<file path="src/rtl/logic_result_stage_pkg.sv">
`timescale 1ns/1ps
`default_nettype none
// ============================================================================
//  Package : logic_result_stage_pkg
//  Purpose : Opcode constants shared by the logic unit, the decoder and the
//            result stage, plus the occupancy-state encoding of the stage.
//  Contents: OP_AND/OP_OR/OP_XOR/OP_NOR, is_logic_op(), occ_state_t
//  Revision: 1.0 - initial release
// ============================================================================
package logic_result_stage_pkg;

    localparam int OPCODE_W = 4;

    localparam logic [OPCODE_W-1:0] OP_AND = 4'b0100;
    localparam logic [OPCODE_W-1:0] OP_OR  = 4'b0101;
    localparam logic [OPCODE_W-1:0] OP_XOR = 4'b0110;
    localparam logic [OPCODE_W-1:0] OP_NOR = 4'b0111;

    // Occupancy of the two-entry output buffer.
    typedef enum logic [1:0] {
        ST_EMPTY = 2'd0,   // nothing held
        ST_ONE   = 2'd1,   // main entry only
        ST_FULL  = 2'd2    // main + skid entry
    } occ_state_t;

    // True for the four opcodes the logic unit actually implements.
    function automatic logic is_logic_op(input logic [OPCODE_W-1:0] opcode);
        return (opcode == OP_AND) || (opcode == OP_OR) ||
               (opcode == OP_XOR) || (opcode == OP_NOR);
    endfunction

endpackage

`default_nettype wire

</file>
<file path="src/rtl/logic_result_stage_result_flags.sv">
`timescale 1ns/1ps
`default_nettype none
// ============================================================================
//  Module  : result_flags
//  Purpose : Combinational zero / negative / illegal-opcode flags for one
//            logic-unit result.
//  Ports   : result_i   [WIDTH-1:0]  logic unit output
//            opcode_i   [3:0]        opcode that produced result_i
//            zero_o                  result_i == 0
//            neg_o                   result_i MSB
//            illegal_o               opcode_i is not an implemented logic op
//  Revision: 1.0 - initial release
// ============================================================================
module result_flags
    import logic_result_stage_pkg::*;
#(
    parameter int WIDTH = 32
) (
    input  logic [WIDTH-1:0]    result_i,
    input  logic [OPCODE_W-1:0] opcode_i,
    output logic                zero_o,
    output logic                neg_o,
    output logic                illegal_o
);

    assign zero_o    = (result_i == '0);
    assign neg_o     = result_i[WIDTH-1];
    assign illegal_o = !is_logic_op(opcode_i);

endmodule

`default_nettype wire

</file>
<file path="src/rtl/logic_result_stage.sv">
`timescale 1ns/1ps
`default_nettype none
// ============================================================================
//  Module  : logic_result_stage
//  Purpose : Registered result stage behind the 32-bit logic unit. Captures
//            result + derived flags, and hands them to writeback over a
//            valid/ready handshake through a 2-entry skid buffer so that
//            in_ready comes straight from a flop.
//  Ports   : clk, reset (async, active-high)
//            in_valid / in_ready / in_result / in_opcode   issue side
//            out_valid / out_ready / out_data              writeback side
//            out_zero / out_neg / out_illegal              flags of out_data
//            illegal_cnt                                   saturating count of
//                                                          accepted illegal ops
//  Revision: 1.0 - initial release
// ============================================================================
module logic_result_stage
    import logic_result_stage_pkg::*;
#(
    parameter int WIDTH     = 32,
    parameter int CNT_WIDTH = 16
) (
    input  logic                 clk,
    input  logic                 reset,
    input  logic                 in_valid,
    output logic                 in_ready,
    input  logic [WIDTH-1:0]     in_result,
    input  logic [OPCODE_W-1:0]  in_opcode,
    output logic                 out_valid,
    input  logic                 out_ready,
    output logic [WIDTH-1:0]     out_data,
    output logic                 out_zero,
    output logic                 out_neg,
    output logic                 out_illegal,
    output logic [CNT_WIDTH-1:0] illegal_cnt
);

    localparam logic [CNT_WIDTH-1:0] CNT_ONE = {{(CNT_WIDTH-1){1'b0}}, 1'b1};
    localparam logic [CNT_WIDTH-1:0] CNT_MAX = {CNT_WIDTH{1'b1}};

    // ------------------------------------------------------------------
    // Flags are derived once, on the input side, and stored with the entry
    // ------------------------------------------------------------------
    logic w_zero;
    logic w_neg;
    logic w_illegal;

    result_flags #(
        .WIDTH (WIDTH)
    ) u_result_flags (
        .result_i  (in_result),
        .opcode_i  (in_opcode),
        .zero_o    (w_zero),
        .neg_o     (w_neg),
        .illegal_o (w_illegal)
    );

    // ------------------------------------------------------------------
    // State
    // ------------------------------------------------------------------
    occ_state_t       state_q;
    logic             in_ready_q;
    logic             main_valid_q;
    logic [WIDTH-1:0] main_data_q;
    logic             main_zero_q;
    logic             main_neg_q;
    logic             main_ill_q;
    logic [WIDTH-1:0] skid_data_q;
    logic             skid_zero_q;
    logic             skid_neg_q;
    logic             skid_ill_q;

    logic w_accept;
    logic w_drain;

    assign w_accept = in_valid && in_ready_q;
    assign w_drain  = main_valid_q && out_ready;

    // Occupancy FSM. in_ready_q is updated alongside the state so it always
    // equals "skid empty" without any combinational path from out_ready.
    always_ff @(posedge clk or posedge reset) begin
        if (reset) begin
            state_q      <= ST_EMPTY;
            in_ready_q   <= 1'b1;
            main_valid_q <= 1'b0;
            main_data_q  <= '0;
            main_zero_q  <= 1'b0;
            main_neg_q   <= 1'b0;
            main_ill_q   <= 1'b0;
            skid_data_q  <= '0;
            skid_zero_q  <= 1'b0;
            skid_neg_q   <= 1'b0;
            skid_ill_q   <= 1'b0;
        end else begin
            case (state_q)
                ST_EMPTY: begin
                    if (w_accept) begin
                        main_valid_q <= 1'b1;
                        main_data_q  <= in_result;
                        main_zero_q  <= w_zero;
                        main_neg_q   <= w_neg;
                        main_ill_q   <= w_illegal;
                        state_q      <= ST_ONE;
                    end
                end
                ST_ONE: begin
                    if (w_accept && w_drain) begin
                        // Main is leaving this cycle, so the new entry replaces it.
                        main_data_q <= in_result;
                        main_zero_q <= w_zero;
                        main_neg_q  <= w_neg;
                        main_ill_q  <= w_illegal;
                    end else if (w_accept) begin
                        skid_data_q <= in_result;
                        skid_zero_q <= w_zero;
                        skid_neg_q  <= w_neg;
                        skid_ill_q  <= w_illegal;
                        in_ready_q  <= 1'b0;
                        state_q     <= ST_FULL;
                    end else if (w_drain) begin
                        // Flags read as 0 whenever nothing is presented.
                        main_valid_q <= 1'b0;
                        main_zero_q  <= 1'b0;
                        main_neg_q   <= 1'b0;
                        main_ill_q   <= 1'b0;
                        state_q      <= ST_EMPTY;
                    end
                end
                ST_FULL: begin
                    // No accept possible here: in_ready_q is low.
                    if (w_drain) begin
                        main_data_q <= skid_data_q;
                        main_zero_q <= skid_zero_q;
                        main_neg_q  <= skid_neg_q;
                        main_ill_q  <= skid_ill_q;
                        in_ready_q  <= 1'b1;
                        state_q     <= ST_ONE;
                    end
                end
                default: begin
                    state_q      <= ST_EMPTY;
                    in_ready_q   <= 1'b1;
                    main_valid_q <= 1'b0;
                    main_zero_q  <= 1'b0;
                    main_neg_q   <= 1'b0;
                    main_ill_q   <= 1'b0;
                end
            endcase
        end
    end

    // ------------------------------------------------------------------
    // Saturating illegal-opcode counter, counted at accept time
    // ------------------------------------------------------------------
    logic [CNT_WIDTH-1:0] cnt_q;
    logic [CNT_WIDTH-1:0] cnt_d;

    always_comb begin
        cnt_d = cnt_q;
        if (w_accept && w_illegal && (cnt_q != CNT_MAX)) begin
            cnt_d = cnt_q + CNT_ONE;
        end
    end

    always_ff @(posedge clk or posedge reset) begin
        if (reset) begin
            cnt_q <= '0;
        end else begin
            cnt_q <= cnt_d;
        end
    end

    // ------------------------------------------------------------------
    // Outputs
    // ------------------------------------------------------------------
    assign in_ready    = in_ready_q;
    assign out_valid   = main_valid_q;
    assign out_data    = main_data_q;
    assign out_zero    = main_zero_q;
    assign out_neg     = main_neg_q;
    assign out_illegal = main_ill_q;
    assign illegal_cnt = cnt_q;

endmodule

`default_nettype wire
</file>
<file path="config.mk">
export PLATFORM = ihp-sg13g2
export DESIGN_NAME = logic_result_stage
export DESIGN_NICKNAME = d
export VERILOG_FILES = /design/src/rtl/logic_result_stage_pkg.sv /design/src/rtl/logic_result_stage_result_flags.sv /design/src/rtl/logic_result_stage.sv
export SDC_FILE = /design/constraint.sdc
export NUM_CORES = 1
export LEC_CHECK = 0
export BUFFER_PORTS_ARGS = -buffer_cell sg13g2_buf_2
export CAP_MARGIN = 25
export CORE_MARGIN = 25
export CORE_UTILIZATION = 40
export CTS_BUF_LIST = sg13g2_buf_16
export CTS_CLUSTER_SIZE = 6
export DETAILED_ROUTE_END_ITERATION = 10
export PLACE_DENSITY = 0.59
export SLEW_MARGIN = 20
export SYNTH_ARGS = -nofsm -noshare
export SYNTH_HDL_FRONTEND = slang
export SYNTH_SLANG_ARGS = --single-unit
</file>
<file path="constraint.sdc">
create_clock -name clk -period 2.9 [get_ports clk]
set_input_delay 0.435 -clock clk [delete_from_list [all_inputs] [get_ports clk]]
set_output_delay 0.435 -clock clk [all_outputs]
set_load 0.1 [all_outputs]
</file>
==> results.py, run 1 <==
metrics = {
    "status": {
        "status": "finished, violations left",
        "violations": "fanout limit",
    },
    "die": {
        "die_area_mm2": 0.03506,
        "initial_utilization_pct": 41.63,
        "rows": 35,
        "nWellTaps": 0,
        "die_h_um": 187.3,
        "core_mm2": 0.01810,
        "io_pins": 93,
        "die_width_um": 187.3,
    },
    "cells_and_area": {
        "area_growth_syn_to_layout_pct": 21.74,
        "antenna_cells": 0,
        "utilization_pct": 50.69,
        "ff_latch_area_mm2": 0.004360,
        "layout.nets": 486,
        "drive_gt1_share_pct": 25.06,
        "fillCellCount": 1016,
        "multi_input_area_mm2": 0.002914,
    },
    "worst_setup_path": {
        "path_buf_inv": 2,
        "path_class": "reg2reg",
        "cp_max_fo": 8,
        "slowest_stage": "a22oi_1",
        "crit_path_end_kind": "flop",
        "crit_arrival_ns": 1.67,
        "cpPeakStageDelay_ns": 0.35,
        "r2r_start": "state_q[1]",
        "worstSetupStartpointType": "flop",
        "startpoint": "state_q[1]",
        "path_cells": "buf_1 -> mux2_1 -> a22oi_1 -> buf_1 -> mux2_1",
        "path_delay_family": "buffers and inverters",
        "required_ns": 2.99,
    },
    "routing": {
        "drt-metal2-wl_um": 7334,
        "num_vias": 2732,
        "ant_nets": 0,
        "via_per_inst": 6.058,
        "drc": 0,
        "top_layer_used": "Metal4",
        "wl_per_cell_um": 30.14,
        "drt-pass1-iter-count": 4,
        "metal3_length_um": 6220,
        "wl_metal4_um": 38,
        "routed_wl_um": 13590,
        "drtIter0Drc": 100,
    },
    "placed_design": {
        "dp_hpwl_um": 10750,
        "post-place-ws_ns": 1.090,
        "gp_congestion": 0.5128,
        "port_buffers": 90,
    },
    "clock_tree": {
        "cts_root_buffer": "buf_16",
        "postCtsHoldBufs": 0,
        "clkTransAtPathRegs_ns": 0.02,
        "tritoncts": "built",
        "ctsResizeCount": 0,
        "cts_setup_buffers": 0,
        "htreeDepth": 4,
        "clkLatencyLatePin_ns": 0.21,
        "cts_buffers": 17,
        "clock_sinks": 89,
        "cts.path.max_buffers": 2,
    },
    "yosys": {
        "ys_ff_latch": 89,
        "synth_area_leaders": "dfrbpq_1 58%, mux2_1 24%, nand2_1 1.8%",
        "synth-compound-area-share_pct": 2.913,
        "ys_warn_count": 1,
        "synthCells": 322,
        "synth_top_area_share_pct": 57.86,
        "synth_comb_area_leader": "multiplexers",
        "yosysUniqueCellTypes": 29,
        "synth_nets": 362,
        "synth_xor_area_share_pct": 1.541,
        "synth_top_area_cell": "dfrbpq_1",
        "synth-simple-area-share_pct": 9.897,
        "synth_area_mm2": 0.007535,
        "synth_mux_area_share_pct": 24.32,
        "syn_avg_cell_area_um2": 23.40,
        "ys_seq_area_share_pct": 57.86,
    },
    "run": {
        "max-cap-violations": 0,
    },
    "power_and_ir_drop": {
        "ir_drop_uv": 8087,
        "p_leak_nw": 618.9,
        "powerDensity_mw_per_mm2": 483.7,
        "total_power_mw": 4.437,
    },
    "sta": {
        "slew_viol_final": 0,
        "fin_crit_ns": 1.576,
        "drv_fanout": 1,
        "worst_slew_pin_slew_ns": 0.5551,
        "fin_crit_sh_pct": 54.36,
        "relSlewSlack_pct": 77.86,
        "rsz0062_at_grt": "no",
        "clock_skew_ns": 0.002767,
        "fin_tns_setup_ns": 0,
        "finalSetupViolCount": 0,
        "fmax_mhz": 634.4,
        "timing.final.ws_setup_ns": 1.324,
        "hold_viol_final": 0,
    },
    "global_route": {
        "grt_use_total_pct": 5.335,
        "grt_max_degree": 17,
        "grt_pass1_wl_um": 21280,
        "grt_antenna_before_repair": 0,
        "gr-total-overflow": 0,
        "grt_pass1_vias": 3054,
    },
    "worst_hold_path": {
        "worstHoldPathType": "reg2reg",
        "worstHoldStart": "skid_ill_q",
    },
}
==> final timing paths <==
| path | end | slack [ns] | cells past startpoint |
|---|---|---|---|
| worst max-delay path | out_data[29] | 1.32 | 5 |
| worst min-delay path | skid_ill_q | 0.28 | 2 |
| worst max register to register | out_data[29] | 1.32 | 5 |
| worst min register to register | skid_ill_q | 0.28 | 2 |
| max in group asynchronous | skid_data_q[29] | 1.66 | 5 |
| min in group asynchronous | skid_data_q[7] | 0.57 | 2 |
==> state kept, by name, indices dropped and copies added (netlist names) <==
signal,cells
illegal_cnt,16
in_ready,1
out_data,32
out_illegal,1
out_neg,1
out_valid,1
out_zero,1
skid_data_q,31
skid_ill_q,1
skid_neg_q,1
skid_zero_q,1
state_q,2
==> where the power goes <==
group	switching (mW)	total, mW	internal [mW]
sequential	0.0926	2.12	2.02
combinational	0.846	1.09	0.249
clock	0.374	1.23	0.852
total	1.31	4.44	3.12
==> through the flow <==
| stage | std cells | instance area (um^2) | hold slack, ns |
|---|---|---|---|
| final | 451 | 9174 | 0.2847 |
| after global routing | 451 | 9174 | 0.3005 |
| after CTS | 451 | 9174 | 0.2871 |
| after detailed placement | 427 | 8364 | 0.2803 |
| after global placement | 427 | 8364 | 0.2725 |
| after floorplan | 322 | 7535 | 0.2623 |
==> worst reg2reg max path, stage by stage (launching register included) <==
cell and delay [ns]:
dfrbpq_1 0.18, buf_1 0.17, mux2_1 0.22, a22oi_1 0.35, buf_1 0.32, mux2_1 0.22
==> layer usage <==
metal   vias up  GRT usage (%)
Metal1     1481              -
Metal2     1239          12.98
Metal3       12          8.792
Metal4        0              0
Metal5        -              0
==> area by class of cell <==
cell class / count / share of cell area (%)
Sequential cell: 89 / 47.53
Clock inverter: 7 / 0.4153
Clock buffer: 17 / 8.406
Timing Repair Buffer: 119 / 11.23
Inverter: 11 / 0.6527
Multi-Input combinational cell: 208 / 31.76
==> cells in the mapped netlist (all sizes together) <==
cell and instances:
a21oi 9, o21ai 7, nand2b 4, nor2b 5, nor3 6, or2 1, a21o 3, or3 2
a22oi 2, buf 14, mux2 101, xor2 5, dfrbpq 89, nand4 6, and4 2, nand3 5
nor4 14, nand2 19, xnor2 3, a221oi 1, inv 11, nor2 6, and3 2, and2 5
==> cells in the final DEF, fill, tap and decap left out, drive strengths merged, types with 6 or more instances in the layout <==
master,n
dfrbpq,89
nor4,14
nand4,6
buf,136
o21ai,7
mux2,101
nand2,19
nor2,6
a21oi,9
nor3,6
inv,18
==> cell families after synthesis <==
logic type	after synthesis
DFF	89
buffers and inverters	25
and+or+nand+nor	77
xor gates and xnor gates	8
muxes	101
AOI/OAI and AO/OA	22
No activity file was read; power rests on OpenSTA's default activity.
==> inputs of run 2 (changes only) <==
--- a/config.mk
+++ b/config.mk
@@ -12,7 +12,7 @@
 export CTS_BUF_LIST = sg13g2_buf_16
 export CTS_CLUSTER_SIZE = 6
 export DETAILED_ROUTE_END_ITERATION = 10
-export PLACE_DENSITY = 0.59
+export PLACE_DENSITY = 0.62
 export SLEW_MARGIN = 20
 export SYNTH_ARGS = -nofsm -noshare
 export SYNTH_HDL_FRONTEND = slang
==> constraint.sdc (replaced) <==
create_clock -name clk -period 1.4 [get_ports clk]
set_input_delay 0.21 -clock clk [delete_from_list [all_inputs] [get_ports clk]]
set_output_delay 0.21 -clock clk [all_outputs]
set_load 0.1 [all_outputs]
==> run 2 against run 1 <==
The run still ends with fanout limit unresolved. Combinational power rose by 110%. Maximum frequency rose by 21%. Wire length grew 4.0%. Critical path depth grew 1. Sequential share of layout area fell by 1.2 points. Sequential power rose by 110%. Hold slack got worse by 0.082 ns. Utilization increased by 1.4 points. Total power increased by 110%. Largest power group unchanged.
==> results.py, run 2 (synthesis results as in run 1) <==
metrics = {
    "clock_tree": {
        "cts_setup_buffers": 0,
        "cts_buffers": 17,
        "tritoncts": "built",
        "clock_sinks": 89,
        "ctsResizeCount": 0,
        "clkLatencyLatePin_ns": 0.21,
        "htreeDepth": 4,
        "cts_root_buffer": "buf_16",
        "clkTransAtPathRegs_ns": 0.03,
        "postCtsHoldBufs": 0,
        "cts.path.max_buffers": 2,
    },
    "global_route": {
        "gr-total-overflow": 0,
        "grt_antenna_before_repair": 0,
        "grt_max_degree": 17,
        "grt_use_total_pct": 5.450,
        "grt_pass1_wl_um": 21770,
        "grt_use_metal2_pct": 12.60,
        "metal3_usage_pct": 9.499,
        "grt.busiest_layer": "Metal2",
        "grt_pass1_vias": 3172,
        "metal4_usage_pct": 0,
    },
    "die": {
        "rows": 35,
        "die_area_mm2": 0.03506,
        "die_h_um": 187.3,
        "core_mm2": 0.01810,
        "io_pins": 93,
        "nWellTaps": 0,
        "initial_utilization_pct": 41.63,
        "die_width_um": 187.3,
    },
    "sta": {
        "fin_tns_setup_ns": 0,
        "fmax_mhz": 767.4,
        "fin_crit_sh_pct": 93.08,
        "drv_fanout": 1,
        "clock_skew_ns": 0.004046,
        "slew_viol_final": 0,
        "timing.final.ws_setup_ns": 0.09692,
        "rsz0062_at_grt": "no",
        "relSlewSlack_pct": 88.45,
        "timing.hold.ws_ns": 0.2032,
        "fin_crit_ns": 1.303,
        "worst_slew_pin_slew_ns": 0.2897,
        "finalSetupViolCount": 0,
        "hold_viol_final": 0,
    },
    "cells_and_area": {
        "antenna_cells": 0,
        "layout.nets": 497,
        "largest_reg_flops": 32,
        "drive_gt1_share_pct": 28.72,
        "final_cell_mix": "101 x mux2_1, 98 x buf_2, 84 x dfrbpq_1",
        "area_growth_syn_to_layout_pct": 25.11,
        "utilization_pct": 52.09,
        "mostFrequentLayoutCell": "mux2_1",
    },
    "placed_design": {
        "gp_congestion": 0.5140,
        "port_buffers": 90,
        "post-place-ws_ns": 0.04129,
        "dp_hpwl_um": 11110,
    },
    "worst_setup_path": {
        "path_class": "reg2reg",
        "crit_arrival_ns": 1.40,
        "worstSetupStartpointType": "flop",
        "cp_max_fo": 7,
        "crit_path_end_kind": "flop",
        "required_ns": 1.49,
    },
    "routing": {
        "metal3_length_um": 6816,
        "via_per_inst": 5.934,
        "wl_metal4_um": 43,
        "drt-pass1-iter-count": 5,
        "num_vias": 2789,
        "routed_wl_um": 14140,
        "ant_nets": 0,
        "drt-metal2-wl_um": 7278,
        "wl_per_cell_um": 30.08,
        "drtIter0Drc": 84,
        "drc": 0,
    },
    "run": {
        "max-cap-violations": 0,
    },
    "power_and_ir_drop": {
        "ir_drop_uv": 13480,
        "p_leak_nw": 610.9,
        "powerDensity_mw_per_mm2": 983.5,
    },
    "worst_hold_path": {
        "worstHoldPathType": "in2reg",
    },
    "status": {
        "violations": "fanout limit",
        "status": "finished, violations left",
    },
}
==> run 2: cell count changes in the layout (fill, tap and decap cells not counted) <==
cell / change
inv_1: +7
dfrbpq_1: -5
buf_2: +6
buf_8: +4
dfrbpq_2: +5
inv_2: +1
buf_1: -5
buf_4: +6
==> run 2: layout make-up <==
| type | instances | area (um^2) |
|---|---|---|
| repair buffers | 130 | 1230 |
| fillers | 984 | 8671 |
| multi-input cells | 208 | 2914 |
| clock inverters | 15 | 81.65 |
| flip-flops and latches | 89 | 4369 |
| clock buffers | 17 | 771.1 |
| inverters | 11 | 61.69 |
==> run 2: power breakdown <==
part,switching (mW),internal [mW]
Combinational,1.76,0.520
Clock,0.811,1.78
Sequential,0.197,4.20
==> run 2: path summary, 6_finish.rpt <==
kind | depth (start not counted) | to | slack (ns) | from
worst max-delay path | 6 | out_data[27] | 0.1 | out_valid
worst min-delay path | 2 | skid_data_q[27] | 0.20 | in_result[27]
max in group asynchronous | 4 | out_neg | 0.70 | reset
worst max register to register | 6 | out_data[27] | 0.1 | out_valid
worst min register to register | 1 | illegal_cnt[12] | 0.28 | illegal_cnt[12]
min in group asynchronous | 2 | illegal_cnt[10] | 0.27 | reset
==> run 2: metal layers <==
layer	vias to the layer above	part of all wire, %
Metal3	17	48
Metal5	-	0
Metal2	1257	51
Metal4	0	0.30
Metal1	1515	-
==> run 2: per-stage QoR <==
stage / cells / area (um^2) / power [mW]
floorplan: 322 / 7546 / 6.204
global placement: 438 / 8575 / 6.727
detailed placement: 438 / 8575 / 6.747
CTS: 470 / 9428 / 9.360
global route: 470 / 9428 / 9.563
finish: 470 / 9428 / 9.272
==> run 2: critical path: stages (launching register included) <==
cell,delay (ns)
dfrbpq_1,0.21
and2_1,0.13
mux2_1,0.16
a22oi_1,0.19
buf_4,0.19
buf_1,0.13
mux2_1,0.18
==> inputs of run 3 (changes only) <==
--- a/config.mk
+++ b/config.mk
@@ -8,11 +8,11 @@
 export BUFFER_PORTS_ARGS = -buffer_cell sg13g2_buf_2
 export CAP_MARGIN = 25
 export CORE_MARGIN = 25
-export CORE_UTILIZATION = 40
+export CORE_UTILIZATION = 50
 export CTS_BUF_LIST = sg13g2_buf_16
 export CTS_CLUSTER_SIZE = 6
 export DETAILED_ROUTE_END_ITERATION = 10
-export PLACE_DENSITY = 0.62
+export PLACE_DENSITY = 0.75
 export SLEW_MARGIN = 20
 export SYNTH_ARGS = -nofsm -noshare
 export SYNTH_HDL_FRONTEND = slang
==> run 3 against run 2 <==
Maximum frequency up 5.5%. The flow still finishes with violations (fanout limit). Clock skew up 0.00086 ns. Combinational power about the same. Final area down 0.96%. Final cell count down 1.1%. Clock power about the same. Largest cell class unchanged. Sequential share of layout area up 0.45 points. Hold slack better by 0.0011 ns. Wire length down 3.3%. Count of clock-buffer cells in the layout unchanged.
==> results.py, run 3 (synthesis results as in run 1) <==
metrics = {
    "die": {
        "die_width_um": 172.8,
        "rows": 32,
        "nWellTaps": 0,
        "initial_utilization_pct": 51.09,
        "core_mm2": 0.01475,
        "die_area_mm2": 0.02985,
        "die_h_um": 172.8,
        "io_pins": 93,
    },
    "routing": {
        "wl_per_cell_um": 29.41,
        "num_vias": 2807,
        "drtIter0Drc": 133,
        "drt-pass1-iter-count": 4,
        "ant_nets": 0,
        "via_per_inst": 6.037,
        "routed_wl_um": 13680,
        "drc": 0,
    },
    "global_route": {
        "grt_antenna_before_repair": 0,
        "grt_max_degree": 17,
        "grt_pass1_vias": 3107,
        "grt_use_total_pct": 6.469,
        "grt_pass1_wl_um": 21430,
        "gr-total-overflow": 0,
    },
    "clock_tree": {
        "clkLatencyLatePin_ns": 0.21,
        "cts_buffers": 17,
        "ctsResizeCount": 0,
        "clkTransAtPathRegs_ns": 0.03,
        "cts_setup_buffers": 0,
        "cts.path.max_buffers": 2,
        "postCtsHoldBufs": 0,
        "clock_sinks": 89,
        "htreeDepth": 4,
        "tritoncts": "built",
        "cts_root_buffer": "buf_16",
    },
    "sta": {
        "slew_viol_final": 0,
        "fin_crit_ns": 1.235,
        "fmax_mhz": 809.4,
        "timing.final.ws_setup_ns": 0.1646,
        "hold_viol_final": 0,
        "fin_tns_setup_ns": 0,
        "drv_fanout": 1,
        "clock_skew_ns": 0.004911,
        "finalSetupViolCount": 0,
        "worst_slew_pin_slew_ns": 0.2901,
        "fin_crit_sh_pct": 88.24,
        "rsz0062_at_grt": "no",
        "relSlewSlack_pct": 88.43,
    },
    "status": {
        "status": "finished, violations left",
        "violations": "fanout limit",
    },
    "cells_and_area": {
        "layout.nets": 492,
        "area_growth_syn_to_layout_pct": 23.91,
        "mostFrequentLayoutCell": "mux2_1",
        "largest_reg_flops": 32,
        "fillCellCount": 692,
        "antenna_cells": 0,
        "final_cell_mix": "101 x mux2_1, 99 x buf_2, 84 x dfrbpq_1",
        "drive_gt1_share_pct": 28.39,
        "fin_area_mm2": 0.009337,
    },
    "worst_setup_path": {
        "cp_max_fo": 8,
        "required_ns": 1.49,
        "crit_arrival_ns": 1.33,
        "worstSetupStartpointType": "flop",
        "crit_path_end_kind": "flop",
        "path_class": "reg2reg",
    },
    "worst_hold_path": {
        "worstHoldPathType": "in2reg",
    },
    "power_and_ir_drop": {
        "powerDensity_mw_per_mm2": 992.8,
        "p_leak_nw": 413.3,
        "ir_drop_uv": 19200,
    },
    "placed_design": {
        "dpl-instance-area_mm2": 0.008484,
        "dp_hpwl_um": 10810,
        "gp_congestion": 0.5159,
        "post-place-ws_ns": 0.08094,
        "port_buffers": 90,
    },
    "run": {
        "max-cap-violations": 0,
    },
}
[run 3: cell types whose count changed in the layout (fill, tap and decap cells not counted), sizes merged]
cell / before / now
buf: 147 / 142
[run 3: through the flow]
stage | total power, mW | instances | util [%] | hold slack (ns)
after global routing | 9.556 | 465 | 63.31 | 0.1725
final | 9.269 | 465 | 63.31 | 0.2043
after floorplan | 6.204 | 322 | - | 0.2623
after detailed placement | 6.740 | 433 | 57.53 | 0.2805
after global placement | 6.706 | 432 | 57.48 | 0.2726
after CTS | 9.355 | 465 | 63.31 | 0.1805
[run 3: where the power goes]
part / internal (mW) / switching (mW)
registers: 4.20 / 0.194
logic: 0.519 / 1.77
clock network: 1.78 / 0.803
total: 6.50 / 2.77
[run 3: worst max-delay path, stage by stage (launching register included)]
cell and delay, ns:
dfrbpq_1 0.21, and2_1 0.12, mux2_1 0.16, a22oi_1 0.16, buf_8 0.13, buf_2 0.14, mux2_1 0.18
[run 3: final timing paths]
path / from / to / slack, ns / cells past startpoint
setup / recovery: out_valid / out_data[8] / 0.16 / 6
hold / removal: in_result[24] / skid_data_q[24] / 0.20 / 2
setup reg to reg: out_valid / out_data[8] / 0.16 / 6
hold reg to reg: illegal_cnt[3] / illegal_cnt[3] / 0.29 / 1
max in group asynchronous: reset / in_ready / 0.54 / 6
min in group asynchronous: reset / illegal_cnt[9] / 0.26 / 2
[run 3: cell type report]
cell class | instances | area (um^2) | share of cell area, %
Sequential cell | 89 | 4369 | 46.79
Multi-Input combinational cell | 208 | 2914 | 31.21
Timing Repair Buffer | 125 | 1139 | 12.20
Clock buffer | 17 | 771.1 | 8.259
Clock inverter | 15 | 81.65 | 0.8745
Inverter | 11 | 61.69 | 0.6607
[run 3: per-layer routing]
metal,track usage (%),up-vias,routed length (um)
Metal5,0,-,0
Metal4,0,0,72
Metal3,10.16,17,6111
Metal2,16.42,1290,7492
Metal1,-,1500,-
